## src/rtl/dma_port_arb_pkg.sv

```systemverilog
// dma_port_arb_pkg: shared FSM encoding, memory-controller command codes and port grouping
package dma_port_arb_pkg;
  typedef enum logic [1:0] {IDLE = 2'd0, ISSUE = 2'd1, WAIT = 2'd2} state_e;
  localparam logic [2:0] INSTR_WR = 3'b000;
  localparam logic [2:0] INSTR_RD = 3'b001;
  localparam int NWR = 2;
endpackage

```

## src/rtl/dma_port_arb_if.sv

```systemverilog
// dma_port_arb_if: requester, memory-controller command and beat signals of the arbiter
interface dma_port_arb_if #(parameter int NPORT = 6);
  logic [NPORT-1:0]    req_en;
  logic [NPORT*30-1:0] req_addr;
  logic [NPORT-1:0]    gnt;
  logic                mc_cmd_en;
  logic [2:0]          mc_cmd_instr;
  logic [5:0]          mc_cmd_bl;
  logic [29:0]         mc_cmd_addr;
  logic                mc_cmd_full;
  logic                beat;
  logic                busy;
  modport master (
    output req_en, req_addr, mc_cmd_full, beat,
    input  gnt, mc_cmd_en, mc_cmd_instr, mc_cmd_bl, mc_cmd_addr, busy
  );
  modport slave (
    input  req_en, req_addr, mc_cmd_full, beat,
    output gnt, mc_cmd_en, mc_cmd_instr, mc_cmd_bl, mc_cmd_addr, busy
  );
endinterface

```

## src/rtl/dma_port_arb_rr_pick.sv

```systemverilog
// dma_port_arb_rr_pick: one-hot round-robin pick of the first request after ptr_i
module dma_port_arb_rr_pick #(
  parameter int N = 6,
  localparam int PW = (N > 1) ? $clog2(N) : 1
) (
  input  logic [N-1:0]  req_i,
  input  logic [PW-1:0] ptr_i,
  output logic [N-1:0]  pick_o,
  output logic          valid_o
);
  // scanning from the far end lets the nearest request overwrite earlier hits
  always_comb begin
    pick_o = '0;
    for (int k = N; k >= 1; k--)
      pick_o = req_i[PW'((int'(ptr_i) + k) % N)] ? N'(1) << ((int'(ptr_i) + k) % N) : pick_o;
  end
  assign valid_o = |req_i;
endmodule

```

## src/rtl/dma_port_arb.sv

```systemverilog
// dma_port_arb: round-robin burst arbiter issuing one memory-controller command per grant
// DMA_ARB_WRITE_PRIORITY_EN: write ports 0..1 always beat read ports, each group round-robin
module dma_port_arb
  import dma_port_arb_pkg::*;
#(
  parameter int BURST_LEN = 16,
  parameter int NPORT = 6
) (
  input logic clk,
  input logic rst,
  dma_port_arb_if.slave bus_if
);
  localparam int PW = $clog2(NPORT);
  localparam int CW = $clog2(BURST_LEN) + 1;
  state_e           state_q, state_d;
  logic [NPORT-1:0] gnt_q, gnt_d, pick;
  logic [29:0]      addr_q, addr_d;
  logic [2:0]       instr_q, instr_d;
  logic             en_q, en_d, valid, done;
  logic [CW-1:0]    cnt_q, cnt_d;
  logic [PW-1:0]    win_idx, gnt_idx;
`ifdef DMA_ARB_WRITE_PRIORITY_EN
  localparam int NRD = NPORT - NWR;
  localparam int WW = $clog2(NWR);
  localparam int RW = (NRD > 1) ? $clog2(NRD) : 1;
  logic [WW-1:0]  wptr_q, wptr_d;
  logic [RW-1:0]  rptr_q, rptr_d;
  logic [NWR-1:0] wpick;
  logic [NRD-1:0] rpick;
  logic           wvalid, rvalid;
  dma_port_arb_rr_pick #(.N(NWR)) u_wr_pick (
    .req_i(bus_if.req_en[NWR-1:0]), .ptr_i(wptr_q), .pick_o(wpick), .valid_o(wvalid)
  );
  dma_port_arb_rr_pick #(.N(NRD)) u_rd_pick (
    .req_i(bus_if.req_en[NPORT-1:NWR]), .ptr_i(rptr_q), .pick_o(rpick), .valid_o(rvalid)
  );
  assign pick   = wvalid ? {{NRD{1'b0}}, wpick} : {rpick, {NWR{1'b0}}};
  assign valid  = wvalid | rvalid;
  assign wptr_d = done && gnt_idx < PW'(NWR) ? WW'(gnt_idx) : wptr_q;
  assign rptr_d = done && gnt_idx >= PW'(NWR) ? RW'(gnt_idx - PW'(NWR)) : rptr_q;
  always_ff @(posedge clk or posedge rst)
    if (rst) begin
      wptr_q <= WW'(NWR - 1);
      rptr_q <= RW'(NRD - 1);
    end else begin
      wptr_q <= wptr_d;
      rptr_q <= rptr_d;
    end
`else
  logic [PW-1:0] ptr_q, ptr_d;
  dma_port_arb_rr_pick #(.N(NPORT)) u_pick (
    .req_i(bus_if.req_en), .ptr_i(ptr_q), .pick_o(pick), .valid_o(valid)
  );
  assign ptr_d = done ? gnt_idx : ptr_q;
  always_ff @(posedge clk or posedge rst)
    if (rst) ptr_q <= PW'(NPORT - 1);
    else ptr_q <= ptr_d;
`endif
  always_comb begin
    win_idx = '0;
    gnt_idx = '0;
    for (int i = 0; i < NPORT; i++) begin
      win_idx = pick[i] ? PW'(i) : win_idx;
      gnt_idx = gnt_q[i] ? PW'(i) : gnt_idx;
    end
  end
  assign done = state_q == WAIT && bus_if.beat && cnt_q == CW'(BURST_LEN - 1);
  always_comb begin
    state_d = state_q;
    gnt_d   = gnt_q;
    addr_d  = addr_q;
    instr_d = instr_q;
    cnt_d   = cnt_q;
    en_d    = 1'b0;
    case (state_q)
      IDLE: if (valid) begin
        state_d = ISSUE;
        gnt_d   = pick;
        addr_d  = bus_if.req_addr[30*int'(win_idx) +: 30];
        instr_d = win_idx < PW'(NWR) ? INSTR_WR : INSTR_RD;
      end
      ISSUE: if (!bus_if.mc_cmd_full) begin
        state_d = WAIT;
        en_d    = 1'b1;
      end
      WAIT: if (bus_if.beat) begin
        state_d = done ? IDLE : WAIT;
        gnt_d   = done ? '0 : gnt_q;
        cnt_d   = done ? '0 : cnt_q + 1'b1;
      end
      default: state_d = IDLE;
    endcase
  end
  always_ff @(posedge clk or posedge rst)
    if (rst) begin
      state_q <= IDLE;
      gnt_q   <= '0;
      addr_q  <= '0;
      instr_q <= INSTR_WR;
      cnt_q   <= '0;
      en_q    <= 1'b0;
    end else begin
      state_q <= state_d;
      gnt_q   <= gnt_d;
      addr_q  <= addr_d;
      instr_q <= instr_d;
      cnt_q   <= cnt_d;
      en_q    <= en_d;
    end
  assign bus_if.gnt          = gnt_q;
  assign bus_if.mc_cmd_en    = en_q;
  assign bus_if.mc_cmd_instr = instr_q;
  assign bus_if.mc_cmd_addr  = addr_q;
  assign bus_if.mc_cmd_bl    = 6'(BURST_LEN - 1);
  assign bus_if.busy         = state_q != IDLE;
endmodule
```

## src/flat_wrapper.sv

```systemverilog
// flat-port wrapper written by rule: the top's interface ports become plain ports
module dma_port_arb_flat import dma_port_arb_pkg::*;
#(
  parameter int BURST_LEN = 16,
  parameter int NPORT = 6
)
  (clk, rst, bus_if_req_en, bus_if_req_addr, bus_if_mc_cmd_full, bus_if_beat, bus_if_gnt, bus_if_mc_cmd_en, bus_if_mc_cmd_instr, bus_if_mc_cmd_bl, bus_if_mc_cmd_addr, bus_if_busy);
  dma_port_arb_if #(.NPORT(NPORT)) bus_if_i ();
  input logic clk;
  input logic rst;
  input wire logic [$bits(bus_if_i.req_en)-1:0] bus_if_req_en;
  input wire logic [$bits(bus_if_i.req_addr)-1:0] bus_if_req_addr;
  input wire logic [$bits(bus_if_i.mc_cmd_full)-1:0] bus_if_mc_cmd_full;
  input wire logic [$bits(bus_if_i.beat)-1:0] bus_if_beat;
  output wire logic [$bits(bus_if_i.gnt)-1:0] bus_if_gnt;
  output wire logic [$bits(bus_if_i.mc_cmd_en)-1:0] bus_if_mc_cmd_en;
  output wire logic [$bits(bus_if_i.mc_cmd_instr)-1:0] bus_if_mc_cmd_instr;
  output wire logic [$bits(bus_if_i.mc_cmd_bl)-1:0] bus_if_mc_cmd_bl;
  output wire logic [$bits(bus_if_i.mc_cmd_addr)-1:0] bus_if_mc_cmd_addr;
  output wire logic [$bits(bus_if_i.busy)-1:0] bus_if_busy;
  assign bus_if_i.req_en = bus_if_req_en;
  assign bus_if_i.req_addr = bus_if_req_addr;
  assign bus_if_i.mc_cmd_full = bus_if_mc_cmd_full;
  assign bus_if_i.beat = bus_if_beat;
  assign bus_if_gnt = bus_if_i.gnt;
  assign bus_if_mc_cmd_en = bus_if_i.mc_cmd_en;
  assign bus_if_mc_cmd_instr = bus_if_i.mc_cmd_instr;
  assign bus_if_mc_cmd_bl = bus_if_i.mc_cmd_bl;
  assign bus_if_mc_cmd_addr = bus_if_i.mc_cmd_addr;
  assign bus_if_busy = bus_if_i.busy;
  dma_port_arb #(.BURST_LEN(BURST_LEN), .NPORT(NPORT)) u_core (.clk(clk), .rst(rst), .bus_if(bus_if_i));
endmodule
```

## config.mk

```make
export PLATFORM = ihp-sg13g2
export DESIGN_NAME = dma_port_arb_flat
export DESIGN_NICKNAME = d
export VERILOG_FILES = /design/src/rtl/dma_port_arb_pkg.sv /design/src/rtl/dma_port_arb_if.sv /design/src/rtl/dma_port_arb_rr_pick.sv /design/src/rtl/dma_port_arb.sv /design/src/flat_wrapper.sv
export SDC_FILE = /design/constraint.sdc
export NUM_CORES = 1
export LEC_CHECK = 0
export ABC_AREA = 1
export BUFFER_PORTS_ARGS = -buffer_cell sg13g2_buf_2
export CORE_MARGIN = 22
export CORE_UTILIZATION = 25
export DETAILED_ROUTE_END_ITERATION = 8
export GPL_ROUTABILITY_DRIVEN = 0
export PLACE_DENSITY = 0.54
export RECOVER_POWER = 100
export SLEW_MARGIN = 10
export SYNTH_ARGS = -nofsm -noshare
export SYNTH_HDL_FRONTEND = slang
export SYNTH_SLANG_ARGS = --single-unit
```

## constraint.sdc

```tcl
create_clock -name clk -period 4.2 [get_ports clk]
set_input_delay 0.84 -clock clk [delete_from_list [all_inputs] [get_ports clk]]
set_output_delay 0.84 -clock clk [all_outputs]
set_load 0.02 [all_outputs]
```

Word level (Yosys, flattened, before mapping)
Cells that the tools add are included.

storage, ports and cells
  memory bits (writable) = 0
  latch bits = 0
  output and inout bits = 47
  memories kept = 0
  bits in read-only memories = 0
  bits in registers = 50

cells by class
  order comparisons = 7
  multipliers = 1
  reductions and logical operators = 10
  bitwise operators = 0
  equal/unequal tests = 7
  muxes and demuxes = 47
  add/sub/neg operators = 7
  shift operators = 7
  divide/modulo/power cells = 6

operators by type and width
  cell                     count
  $mod A32 B4 Y32 const B  6
  $shl A1 B32 Y6 const A   6
  $shiftx A180 B32 Y30     1
  $mux W6                  9
  $lt A3 B5 Y1 const B     6
  $mux W3                  8
  $bmux W1 S3              6
  $mux W1                  17
  $add A3 B3 Y4 const B    3
  $pmux W6 S2              1
  $add A3 B2 Y4 const B    2
  $mux W2                  4
  $mul A4 B3 Y7 const A    1
  $ne A2 B2 Y1 const B     3
  $pmux W2 S3              1
  $reduce_or A6 Y1         1
  $add A5 B1 Y5 const B    1
  $eq A5 B4 Y1 const B     1
  $mux W5                  1
  $add A3 B1 Y4 const B    1
  $reduce_and A2 Y1        2
  $reduce_and A4 Y1        1
  $reduce_bool A2 Y1       2
  $lt A3 B2 Y1 const B     1
  6 further kinds          7

Longest topological paths before layout
Gate-level depths: netlist of the first run.

  depth after elaboration = 18
  gate-level depth with buffers = 24

Modules after synthesis
A second synthesis of the first run with hierarchy kept.

second synthesis, totals
  cell total of the unflattened synthesis = 757
  area total of the unflattened synthesis = 8389.8 um2

modules (own cells, without submodules)
  module                area an instance (um2)  times used  cells each  sequential area each (um2)
  dma_port_arb          7127.0                  1           608         2351.5
  dma_port_arb_rr_pick  1262.8                  1           149         0.0

Worst setup path before layout of the first run
No wires, ideal clock.

  kind = input -> register
  from = input bus_if_req_en[5]
  to = register u_core.addr_q[13] (netlist: u_core.bus_if.mc_cmd_addr[13])
  data required time = 4083 ps
  setup slack = 1923 ps
  setup time = 117 ps
  buffers on the path = 3
  stages on the path = 21
  arrival time = 2160 ps
  cell sequence = inv_1 -> a21oi_1 -> nand3_1 -> nand2_2 -> nand2_2 -> nand2_1 -> nand3_1 -> nand2_1 -> nand2_1 -> nand2_1 -> nand2_2 -> nor2_2 -> buf_8 -> nand2_2 -> buf_8 -> buf_4 -> nor2_1 -> nor2_1 -> a21oi_1 -> nand2_1 -> nand2_1

between the ends
  cells in the longest elaborated chain, start to end = 16
  elaborated cells between the ends (all ways) = 33
  classes of those cells = mul (1); shift (1); mux (29); reduce/logical (2)

RTL lines
  item                                         RTL line                    source
  start, declared                              flat_wrapper.sv:11          input wire logic [$bits(bus_if_i.req_en)-1:0] bus_if_req_en;
  $bmux W1 S3                                  dma_port_arb_rr_pick.sv:15  pick_o = req_i[PW'((int'(ptr_i) + k) % N)] ? N'(1) << ((int'(ptr_i) + k) % N) : pick_o;
  $mux W1 (not written as such) (2 in series)  dma_port_arb_rr_pick.sv:15
  $mux W6 (6 in series)                        dma_port_arb_rr_pick.sv:15
  $mux W1                                      dma_port_arb.sv:63          win_idx = pick[i] ? PW'(i) : win_idx;
  $mux W3 (4 in series)                        dma_port_arb.sv:63
  $mul A4 B3 Y7                                dma_port_arb.sv:79          addr_d = bus_if.req_addr[30*int'(win_idx) +: 30];
  $shiftx A180 B32 Y30                         dma_port_arb.sv:79
  end signal, assigned                         dma_port_arb.sv:105         addr_q <= addr_d;
  end, declared                                dma_port_arb.sv:17          logic [29:0] addr_q, addr_d;

Several ways; a longest one is shown, not always the timed one. The select of a mux whose other input is x is not followed.
A chain may end at the register's enable or synchronous reset.

Final worst setup path of the first run
  from = input bus_if_req_en[3]
  to = register u_core.addr_q[13] (netlist: u_core.bus_if.mc_cmd_addr[13])

Same word-level chain as after synthesis.

==> metrics.txt, run 1 <==
# TYPE chip_impl_metric gauge
chip_impl_info{name="status",value="completed"} 1
chip_impl_metric{name="groute.usage.overall",unit="%"} 7.12
chip_impl_metric{name="post_route_cells_drive_above_1_share",unit="%"} 18.4
chip_impl_metric{name="synth.ff_latch_count",unit=""} 48
chip_impl_metric{name="numPlacedInstances",unit=""} 1107
chip_impl_metric{name="arrival_time_of_the_worst_setup_path",unit="ps"} 3140
chip_impl_metric{name="route.detailed.vias_per_inst",unit=""} 5.18
chip_impl_metric{name="die-width",unit="um"} 230
chip_impl_metric{name="io_pins",unit=""} 237
chip_impl_metric{name="fin_nets",unit=""} 1308
chip_impl_metric{name="power.share.switching",unit="%"} 39.1
chip_impl_metric{name="cts.path.max_buffers",unit=""} 2
chip_impl_metric{name="worst_skew_pair.late_latency",unit="ps"} 180
chip_impl_metric{name="clock_power_share",unit="%"} 11.7
chip_impl_metric{name="final_util",unit="%"} 31.6
chip_impl_metric{name="layout_filler_cell_count",unit=""} 2566
chip_impl_metric{name="postCtsSetupBuffers",unit=""} 0
chip_impl_metric{name="syn-cell-area",unit="um2"} 8690
chip_impl_metric{name="timing_hold_violations_final",unit=""} 0
chip_impl_metric{name="finalWirelength",unit="um"} 28600
chip_impl_metric{name="fin_skew",unit="ps"} 3.21
chip_impl_metric{name="multiInputGateArea",unit="um2"} 4840
chip_impl_metric{name="detail_route.wl_per_cell",unit="um"} 25.6
chip_impl_metric{name="register_area",unit="um2"} 2350
chip_impl_metric{name="postSynthAreaPerCell",unit="um2"} 10.2
chip_impl_metric{name="design.die.area",unit="um2"} 53100
chip_impl_metric{name="critical_path_peak_fanout",unit=""} 8
chip_impl_metric{name="power",unit="mW"} 2.41
chip_impl_metric{name="finalCritPeriodShare",unit="%"} 73.2
chip_impl_info{name="most-common-layout-cells",value="nand2_1 (209), buf_2 (187), nand3_1 (167)"} 1
chip_impl_metric{name="cap_viol_max_count",unit=""} 0
chip_impl_metric{name="register_clock_pin_slew_on_the_reported_worst_setup_and_hold_paths",unit="ps"} 30
chip_impl_metric{name="synth-warning-count",unit=""} 1
chip_impl_metric{name="max_freq",unit="MHz"} 325
chip_impl_metric{name="cp_data_required_time",unit="ps"} 4260
chip_impl_metric{name="numPortBuffers",unit=""} 228
chip_impl_metric{name="drcViolationCount",unit=""} 0
chip_impl_metric{name="synth_cell_types",unit=""} 27
chip_impl_metric{name="finalSetupViolCount",unit=""} 0
chip_impl_metric{name="max-slew-margin-rel",unit="%"} 82.1
chip_impl_metric{name="power_frac_comb",unit="%"} 47.6
chip_impl_metric{name="area_growth_syn_to_layout",unit="%"} 25.5
chip_impl_metric{name="final-instance-count-excl-fill",unit=""} 1116
chip_impl_metric{name="detailedRoute.firstIterationViolations",unit=""} 275
chip_impl_info{name="dr.max_layer_used",value="Metal5"} 1
chip_impl_metric{name="post_synth_inst_count",unit=""} 854
chip_impl_info{name="grt_setup_unrepaired",value="no"} 1
chip_impl_info{name="criticalPathCategory",value="in -> reg"} 1
chip_impl_metric{name="setup_tns",unit="ps"} 0
chip_impl_metric{name="pin_count_of_the_biggest_net_entering_global_routing",unit=""} 9
chip_impl_metric{name="worst_margin_pin_slew",unit="ps"} 449
chip_impl_metric{name="dieHeight",unit="um"} 230
chip_impl_metric{name="postCtsResizedCells",unit=""} 0
chip_impl_metric{name="fp.coreArea",unit="um2"} 34500
chip_impl_metric{name="p_leak",unit="nW"} 1480
chip_impl_metric{name="metal2_length",unit="um"} 14500
chip_impl_metric{name="detailroute.via_count",unit=""} 5785
chip_impl_info{name="synth_flop_cell",value="dfrbpq_1"} 1
chip_impl_metric{name="ant_nets",unit=""} 0
chip_impl_metric{name="power.internal",unit="mW"} 1.46
chip_impl_metric{name="number_of_global_route_vias_before_repair",unit=""} 6201
chip_impl_metric{name="cts_inserted_buffers",unit=""} 9
chip_impl_metric{name="ctsHoldBuffers",unit=""} 0
chip_impl_metric{name="starting_density_of_the_core",unit="%"} 25.2
chip_impl_metric{name="pins_over_their_fanout_limit",unit=""} 0
chip_impl_metric{name="p_seq_share",unit="%"} 40.7
chip_impl_metric{name="metal3_wirelength",unit="um"} 13600
chip_impl_metric{name="ratio_of_total_power_to_cell_area",unit="nW/um2"} 221
chip_impl_metric{name="drt-pass1-iter-count",unit=""} 5
chip_impl_metric{name="num_tap_cells",unit=""} 0
chip_impl_metric{name="final_cell_area",unit="um2"} 10900
chip_impl_info{name="cts_root_buffer",value="buf_8"} 1
chip_impl_metric{name="timing_max_transition_violations_final",unit=""} 0
chip_impl_info{name="cp-start-kind",value="primary input"} 1
chip_impl_metric{name="power.ir.vdd_worst",unit="mV"} 1.62
chip_impl_metric{name="power.net_switching",unit="uW"} 941
chip_impl_metric{name="grt_antenna_before_repair",unit=""} 0
chip_impl_info{name="worst_hold_path_type",value="reg -> reg"} 1
chip_impl_metric{name="grt_remaining_overflow",unit=""} 0
chip_impl_metric{name="routed-wl-metal4",unit="um"} 451
chip_impl_metric{name="antenna_cells_inserted",unit=""} 0
chip_impl_metric{name="placementRows",unit=""} 49
chip_impl_info{name="critical_path_end_type",value="flip-flop"} 1
chip_impl_info{name="tritoncts_clock_tree",value="done"} 1
chip_impl_metric{name="clock-sinks",unit=""} 48
chip_impl_metric{name="grt_first_pass_wirelength",unit="um"} 42900
chip_impl_metric{name="yosysSeqAreaShare",unit="%"} 27.1
chip_impl_metric{name="cts.htree.levels",unit=""} 3
chip_impl_metric{name="detailed_place_hpwl",unit="um"} 24900
chip_impl_metric{name="fin_crit_period",unit="ps"} 3070
chip_impl_info{name="mostFrequentLayoutCell",value="nand2_1"} 1
chip_impl_metric{name="dpl_cell_area",unit="um2"} 10800
metrics by stage:
stage	hold slack [ps]	worst slack (ps)
final	278	1130
after global routing	291	785
after CTS	281	1310
after detailed placement	277	1110
after global placement	269	1120
after floorplan	260	1920
power groups by stage:
stage / logic (mW) / clock network, mW / registers (mW)
after global routing: 1.31 / 0.312 / 1.00
after floorplan: 0.692 / 0 / 1.07
after global placement: 1.20 / 0 / 0.995
after CTS: 1.20 / 0.294 / 0.987
final: 1.15 / 0.281 / 0.980
after detailed placement: 1.20 / 0 / 0.988
final cells by class:
cell class | instances | area share (%)
Timing Repair Buffer | 308 | 23.6
Multi-Input combinational cell | 585 | 44.4
Inverter | 158 | 7.95
Sequential cell | 48 | 21.6
Tie cell | 8 | 0.532
Clock buffer | 9 | 1.95
final timing paths:
check / startpoint / to / slack [ps] / depth (start not counted)
worst max-delay path: bus_if_req_en[3] / u_core.bus_if.mc_cmd_addr[13] / 1130 / 22
worst min-delay path: u_core.cnt_q[3] / u_core.cnt_q[3] / 280 / 1
worst max register to register: u_core.ptr_q[0] / u_core.bus_if.mc_cmd_addr[13] / 1250 / 22
worst min register to register: u_core.cnt_q[3] / u_core.cnt_q[3] / 280 / 1
max in group asynchronous: rst / u_core.bus_if.mc_cmd_addr[14] / 2410 / 5
min in group asynchronous: rst / u_core.cnt_q[0] / 1020 / 2
sequential cells by signal (all words and copies together), names as in the netlist:
register and flops:
u_core.bus_if.mc_cmd_addr 30, u_core.bus_if.gnt 6, u_core.cnt_q 5, u_core.ptr_q 3
u_core.state_q 2, u_core.bus_if.mc_cmd_en 1, u_core.bus_if.mc_cmd_instr 1
metal layers:
layer	global-route usage (%)	vias to the layer above
Metal1	-	3177
Metal2	16.4	2536
Metal3	12.3	68
Metal4	0.156	4
Metal5	0.0515	-
cell families after synthesis:
logic type,count (synthesis),synth area share (%)
AOI/OAI and AO/OA,78,8.37
xor gates and xnor gates,3,0.501
buffers and inverters,219,16.8
DFF,48,27.1
other,2,0.167
and+or+nand+nor,504,47.1
cell usage after synthesis, drive strengths merged, types with 2 or more instances:
master	instances	share of area, %
nand3	167	17
a21oi	52	5.4
xnor2	3	0.50
nand2b	30	3.1
nor2	79	6.7
o21ai	20	2.1
a22oi	2	0.25
nor3	4	0.50
nand2	215	18
inv	158	10
nor2b	6	0.63
a21o	3	0.44
nor4	2	0.25
buf	61	6.8
dfrbpq	48	27
critical path: stages:
cell	delay, ps
buf_2	60
inv_1	40
nand2_1	30
o21ai_1	80
nor2b_1	100
nor3_1	290
buf_1	210
a21oi_1	60
nand2_1	50
nand2_1	50
nand2_1	40
nand2_1	70
nor2_1	130
buf_1	200
buf_1	190
buf_1	160
buf_1	170
nand3_1	100
nand3_1	60
nand3_1	100
nand2_1	50
nand2_1	50
Power figures use the tool's default switching activity.
==> run 2: changes to the inputs <==
--- a/config.mk
+++ b/config.mk
@@ -11,7 +11,7 @@
 export CORE_UTILIZATION = 25
 export DETAILED_ROUTE_END_ITERATION = 8
 export GPL_ROUTABILITY_DRIVEN = 0
-export PLACE_DENSITY = 0.54
+export PLACE_DENSITY = 0.56
 export RECOVER_POWER = 100
 export SLEW_MARGIN = 10
 export SYNTH_ARGS = -nofsm -noshare
==> constraint.sdc (replaced) <==
create_clock -name clk -period 2.5 [get_ports clk]
set_input_delay 0.5 -clock clk [delete_from_list [all_inputs] [get_ports clk]]
set_output_delay 0.5 -clock clk [all_outputs]
set_load 0.02 [all_outputs]
==> run 2 against run 1 <==
Clock-buffer cell count did not move; via count rose by 1.9%; highest routed layer is now Metal4; critical endpoint is now u_core.bus_if.mc_cmd_addr[24]; largest power group unchanged; clock skew up 1.7 ps.
==> metrics.txt, run 2 (synthesized netlist as in run 1, its figures left out) <==
# TYPE chip_impl_metric gauge
chip_impl_metric{name="slowest_delay",unit="ps"} 270
chip_impl_metric{name="register_clock_pin_slew_on_the_reported_worst_setup_and_hold_paths",unit="ps"} 30
chip_impl_info{name="cts_root_buffer",value="buf_8"} 1
chip_impl_metric{name="finalCritPeriodShare",unit="%"} 89.3
chip_impl_metric{name="antenna_cells_inserted",unit=""} 0
chip_impl_metric{name="ant_nets",unit=""} 0
chip_impl_metric{name="number_of_global_route_vias_before_repair",unit=""} 6255
chip_impl_metric{name="fin_nets",unit=""} 1334
chip_impl_metric{name="worst_skew_pair.late_latency",unit="ps"} 180
chip_impl_info{name="crit-reg2reg-launch",value="u_core.ptr_q[0]"} 1
chip_impl_metric{name="starting_density_of_the_core",unit="%"} 25.2
chip_impl_metric{name="worstPathBufferInverterCount",unit=""} 4
chip_impl_metric{name="num_tap_cells",unit=""} 0
chip_impl_metric{name="detailed_place_hpwl",unit="um"} 24800
chip_impl_metric{name="cts_inserted_buffers",unit=""} 9
chip_impl_metric{name="fin_crit_period",unit="ps"} 2230
chip_impl_metric{name="fp.coreArea",unit="um2"} 34500
chip_impl_metric{name="power.ir.vdd_worst",unit="mV"} 9.38
chip_impl_info{name="cp_top_family",value="simple AND/OR/NAND/NOR gates"} 1
chip_impl_metric{name="dieHeight",unit="um"} 230
chip_impl_metric{name="fin_skew",unit="ps"} 4.89
chip_impl_metric{name="finalWirelength",unit="um"} 28500
chip_impl_info{name="tritoncts_clock_tree",value="done"} 1
chip_impl_metric{name="hold-path-cell-count",unit=""} 1
chip_impl_metric{name="timing_max_transition_violations_final",unit=""} 0
chip_impl_metric{name="placementRows",unit=""} 49
chip_impl_metric{name="cap_viol_max_count",unit=""} 0
chip_impl_metric{name="cts.path.max_buffers",unit=""} 2
chip_impl_info{name="grt_setup_unrepaired",value="no"} 1
chip_impl_info{name="critical_path_end_type",value="flip-flop"} 1
chip_impl_metric{name="max_freq",unit="MHz"} 448
chip_impl_info{name="hold_start",value="u_core.cnt_q[3]"} 1
chip_impl_info{name="crit_path_top_delay_cell",value="dfrbpq_1"} 1
chip_impl_metric{name="arrival_time_of_the_worst_setup_path",unit="ps"} 2300
chip_impl_metric{name="worst_hold_slack",unit="ps"} 278
chip_impl_metric{name="drcViolationCount",unit=""} 0
chip_impl_metric{name="cp_data_required_time",unit="ps"} 2570
chip_impl_info{name="worst_setup_path_startpoint",value="u_core.ptr_q[0]"} 1
chip_impl_info{name="cp_cell_sequence",value="buf_4 > nand2_2 > nand2_1 > nor2b_1 > nor3_2 > buf_1 > a21o_1 > o21ai_1 > nand2_1 > buf_1 > buf_1 > nand3_1 > nand3_1 > nand3_1 > nand2_1 > nand2_1"} 1
chip_impl_info{name="regToRegEndpoint",value="u_core.bus_if.mc_cmd_addr[24]"} 1
chip_impl_metric{name="worst_reg_to_reg_cells",unit=""} 16
chip_impl_metric{name="ratio_of_total_power_to_cell_area",unit="nW/um2"} 372
chip_impl_metric{name="numPortBuffers",unit=""} 228
chip_impl_metric{name="detail_route.wl_per_cell",unit="um"} 25.0
chip_impl_info{name="most-common-layout-cells",value="nand2_1 (206), buf_2 (203), nand3_1 (167)"} 1
chip_impl_metric{name="setup_tns",unit="ps"} 0
chip_impl_metric{name="max-slew-margin-rel",unit="%"} 85.1
chip_impl_metric{name="timing_hold_violations_final",unit=""} 0
chip_impl_metric{name="drt-pass1-iter-count",unit=""} 4
chip_impl_metric{name="area_growth_syn_to_layout",unit="%"} 30.0
chip_impl_metric{name="detailedRoute.firstIterationViolations",unit=""} 237
chip_impl_metric{name="finalSetupViolCount",unit=""} 0
chip_impl_metric{name="grt_first_pass_wirelength",unit="um"} 43300
chip_impl_metric{name="worst_margin_pin_slew",unit="ps"} 374
chip_impl_info{name="cp-start-kind",value="flip-flop"} 1
chip_impl_metric{name="clock-sinks",unit=""} 48
chip_impl_metric{name="pin_count_of_the_biggest_net_entering_global_routing",unit=""} 9
chip_impl_metric{name="critical_path_peak_fanout",unit=""} 8
chip_impl_metric{name="grt_remaining_overflow",unit=""} 0
chip_impl_metric{name="groute.usage.overall",unit="%"} 7.15
chip_impl_metric{name="route.detailed.vias_per_inst",unit=""} 5.16
chip_impl_info{name="mostFrequentLayoutCell",value="nand2_1"} 1
chip_impl_info{name="hold_end",value="u_core.cnt_q[3]"} 1
chip_impl_metric{name="largest_register_ff_count",unit=""} 30
chip_impl_metric{name="regToRegSetupSlack",unit="ps"} 270
chip_impl_metric{name="design.die.area",unit="um2"} 53100
chip_impl_info{name="status",value="completed"} 1
chip_impl_metric{name="post_route_cells_drive_above_1_share",unit="%"} 20.8
chip_impl_info{name="crit_path_frequent_cell",value="nand2_1"} 1
chip_impl_metric{name="cts.htree.levels",unit=""} 3
chip_impl_info{name="worst_hold_path_type",value="reg -> reg"} 1
chip_impl_metric{name="detailroute.via_count",unit=""} 5894
chip_impl_info{name="criticalPathCategory",value="reg -> reg"} 1
chip_impl_metric{name="io_pins",unit=""} 237
chip_impl_metric{name="die-width",unit="um"} 230
chip_impl_metric{name="p_leak",unit="nW"} 1470
chip_impl_metric{name="pins_over_their_fanout_limit",unit=""} 0
chip_impl_metric{name="grt_antenna_before_repair",unit=""} 0
[run 2: changes by cell type in the layout (fill, tap and decap cells not counted), moves of 2 or more]
cell     change
buf_2       +16
nand2_1      -3
buf_8        +6
nand2_2      +3
buf_4        +2
[run 2: cell type report]
cell class | count | area, um2
tie | 8 | 58.1
sequential | 48 | 2350
inverter | 158 | 869
multi-input combinational | 585 | 4870
timing repair buffer | 334 | 2940
fill | 2506 | 23200
clock buffer | 9 | 212
[run 2: what timing repair did]
item,CTS,global route
setup endpoints to repair,0,24
hold buffers,0,0
setup buffers,0,1
gates resized for setup,0,4
[run 2: metrics by stage]
step | setup slack (ps) | utilization [%] | area [um2] | total power, mW | instances
floorplan | 563 | - | 8730 | 2.95 | 860
global placement | 134 | 32.4 | 11200 | 3.84 | 1132
detailed placement | 105 | 32.4 | 11200 | 3.85 | 1132
CTS | 223 | 33.0 | 11400 | 4.33 | 1141
global route | 2.82 | 32.8 | 11300 | 4.58 | 1142
finish | 267 | 32.8 | 11300 | 4.20 | 1142
[run 2: worst reg2reg max path: cells and delay by family, from the launching register on]
| kind | cells | stage delay [ps] |
|---|---|---|
| simple gates | 10 | 930 |
| buf+inv | 4 | 750 |
| flops | 1 | 270 |
| compound gates | 2 | 180 |
[run 2: worst max-delay path by stage]
stage / to / slack, ps / cells past startpoint
finish: u_core.bus_if.mc_cmd_addr[24] / 270 / 16
global route: u_core.bus_if.mc_cmd_addr[10] / 3 / 21
CTS: u_core.bus_if.mc_cmd_addr[27] / 220 / 21
detailed placement: u_core.bus_if.mc_cmd_addr[8] / 100 / 20
global placement: u_core.bus_if.mc_cmd_addr[10] / 130 / 21
floorplan: u_core.bus_if.mc_cmd_addr[13] / 560 / 21
[run 2: routing by layer]
| layer | global-route usage [%] | wire (um) | vias to the layer above |
|---|---|---|---|
| Metal3 | 12.3 | 13400 | 41 |
| Metal4 | 0.0655 | 212 | 0 |
| Metal1 | - | - | 3232 |
| Metal5 | 0 | 0 | - |
| Metal2 | 16.7 | 14900 | 2621 |
[run 2: power breakdown]
group	internal, mW	switching, mW
clock	0.265	0.202
sequential	1.52	0.123
combinational	0.804	1.29
total	2.59	1.61
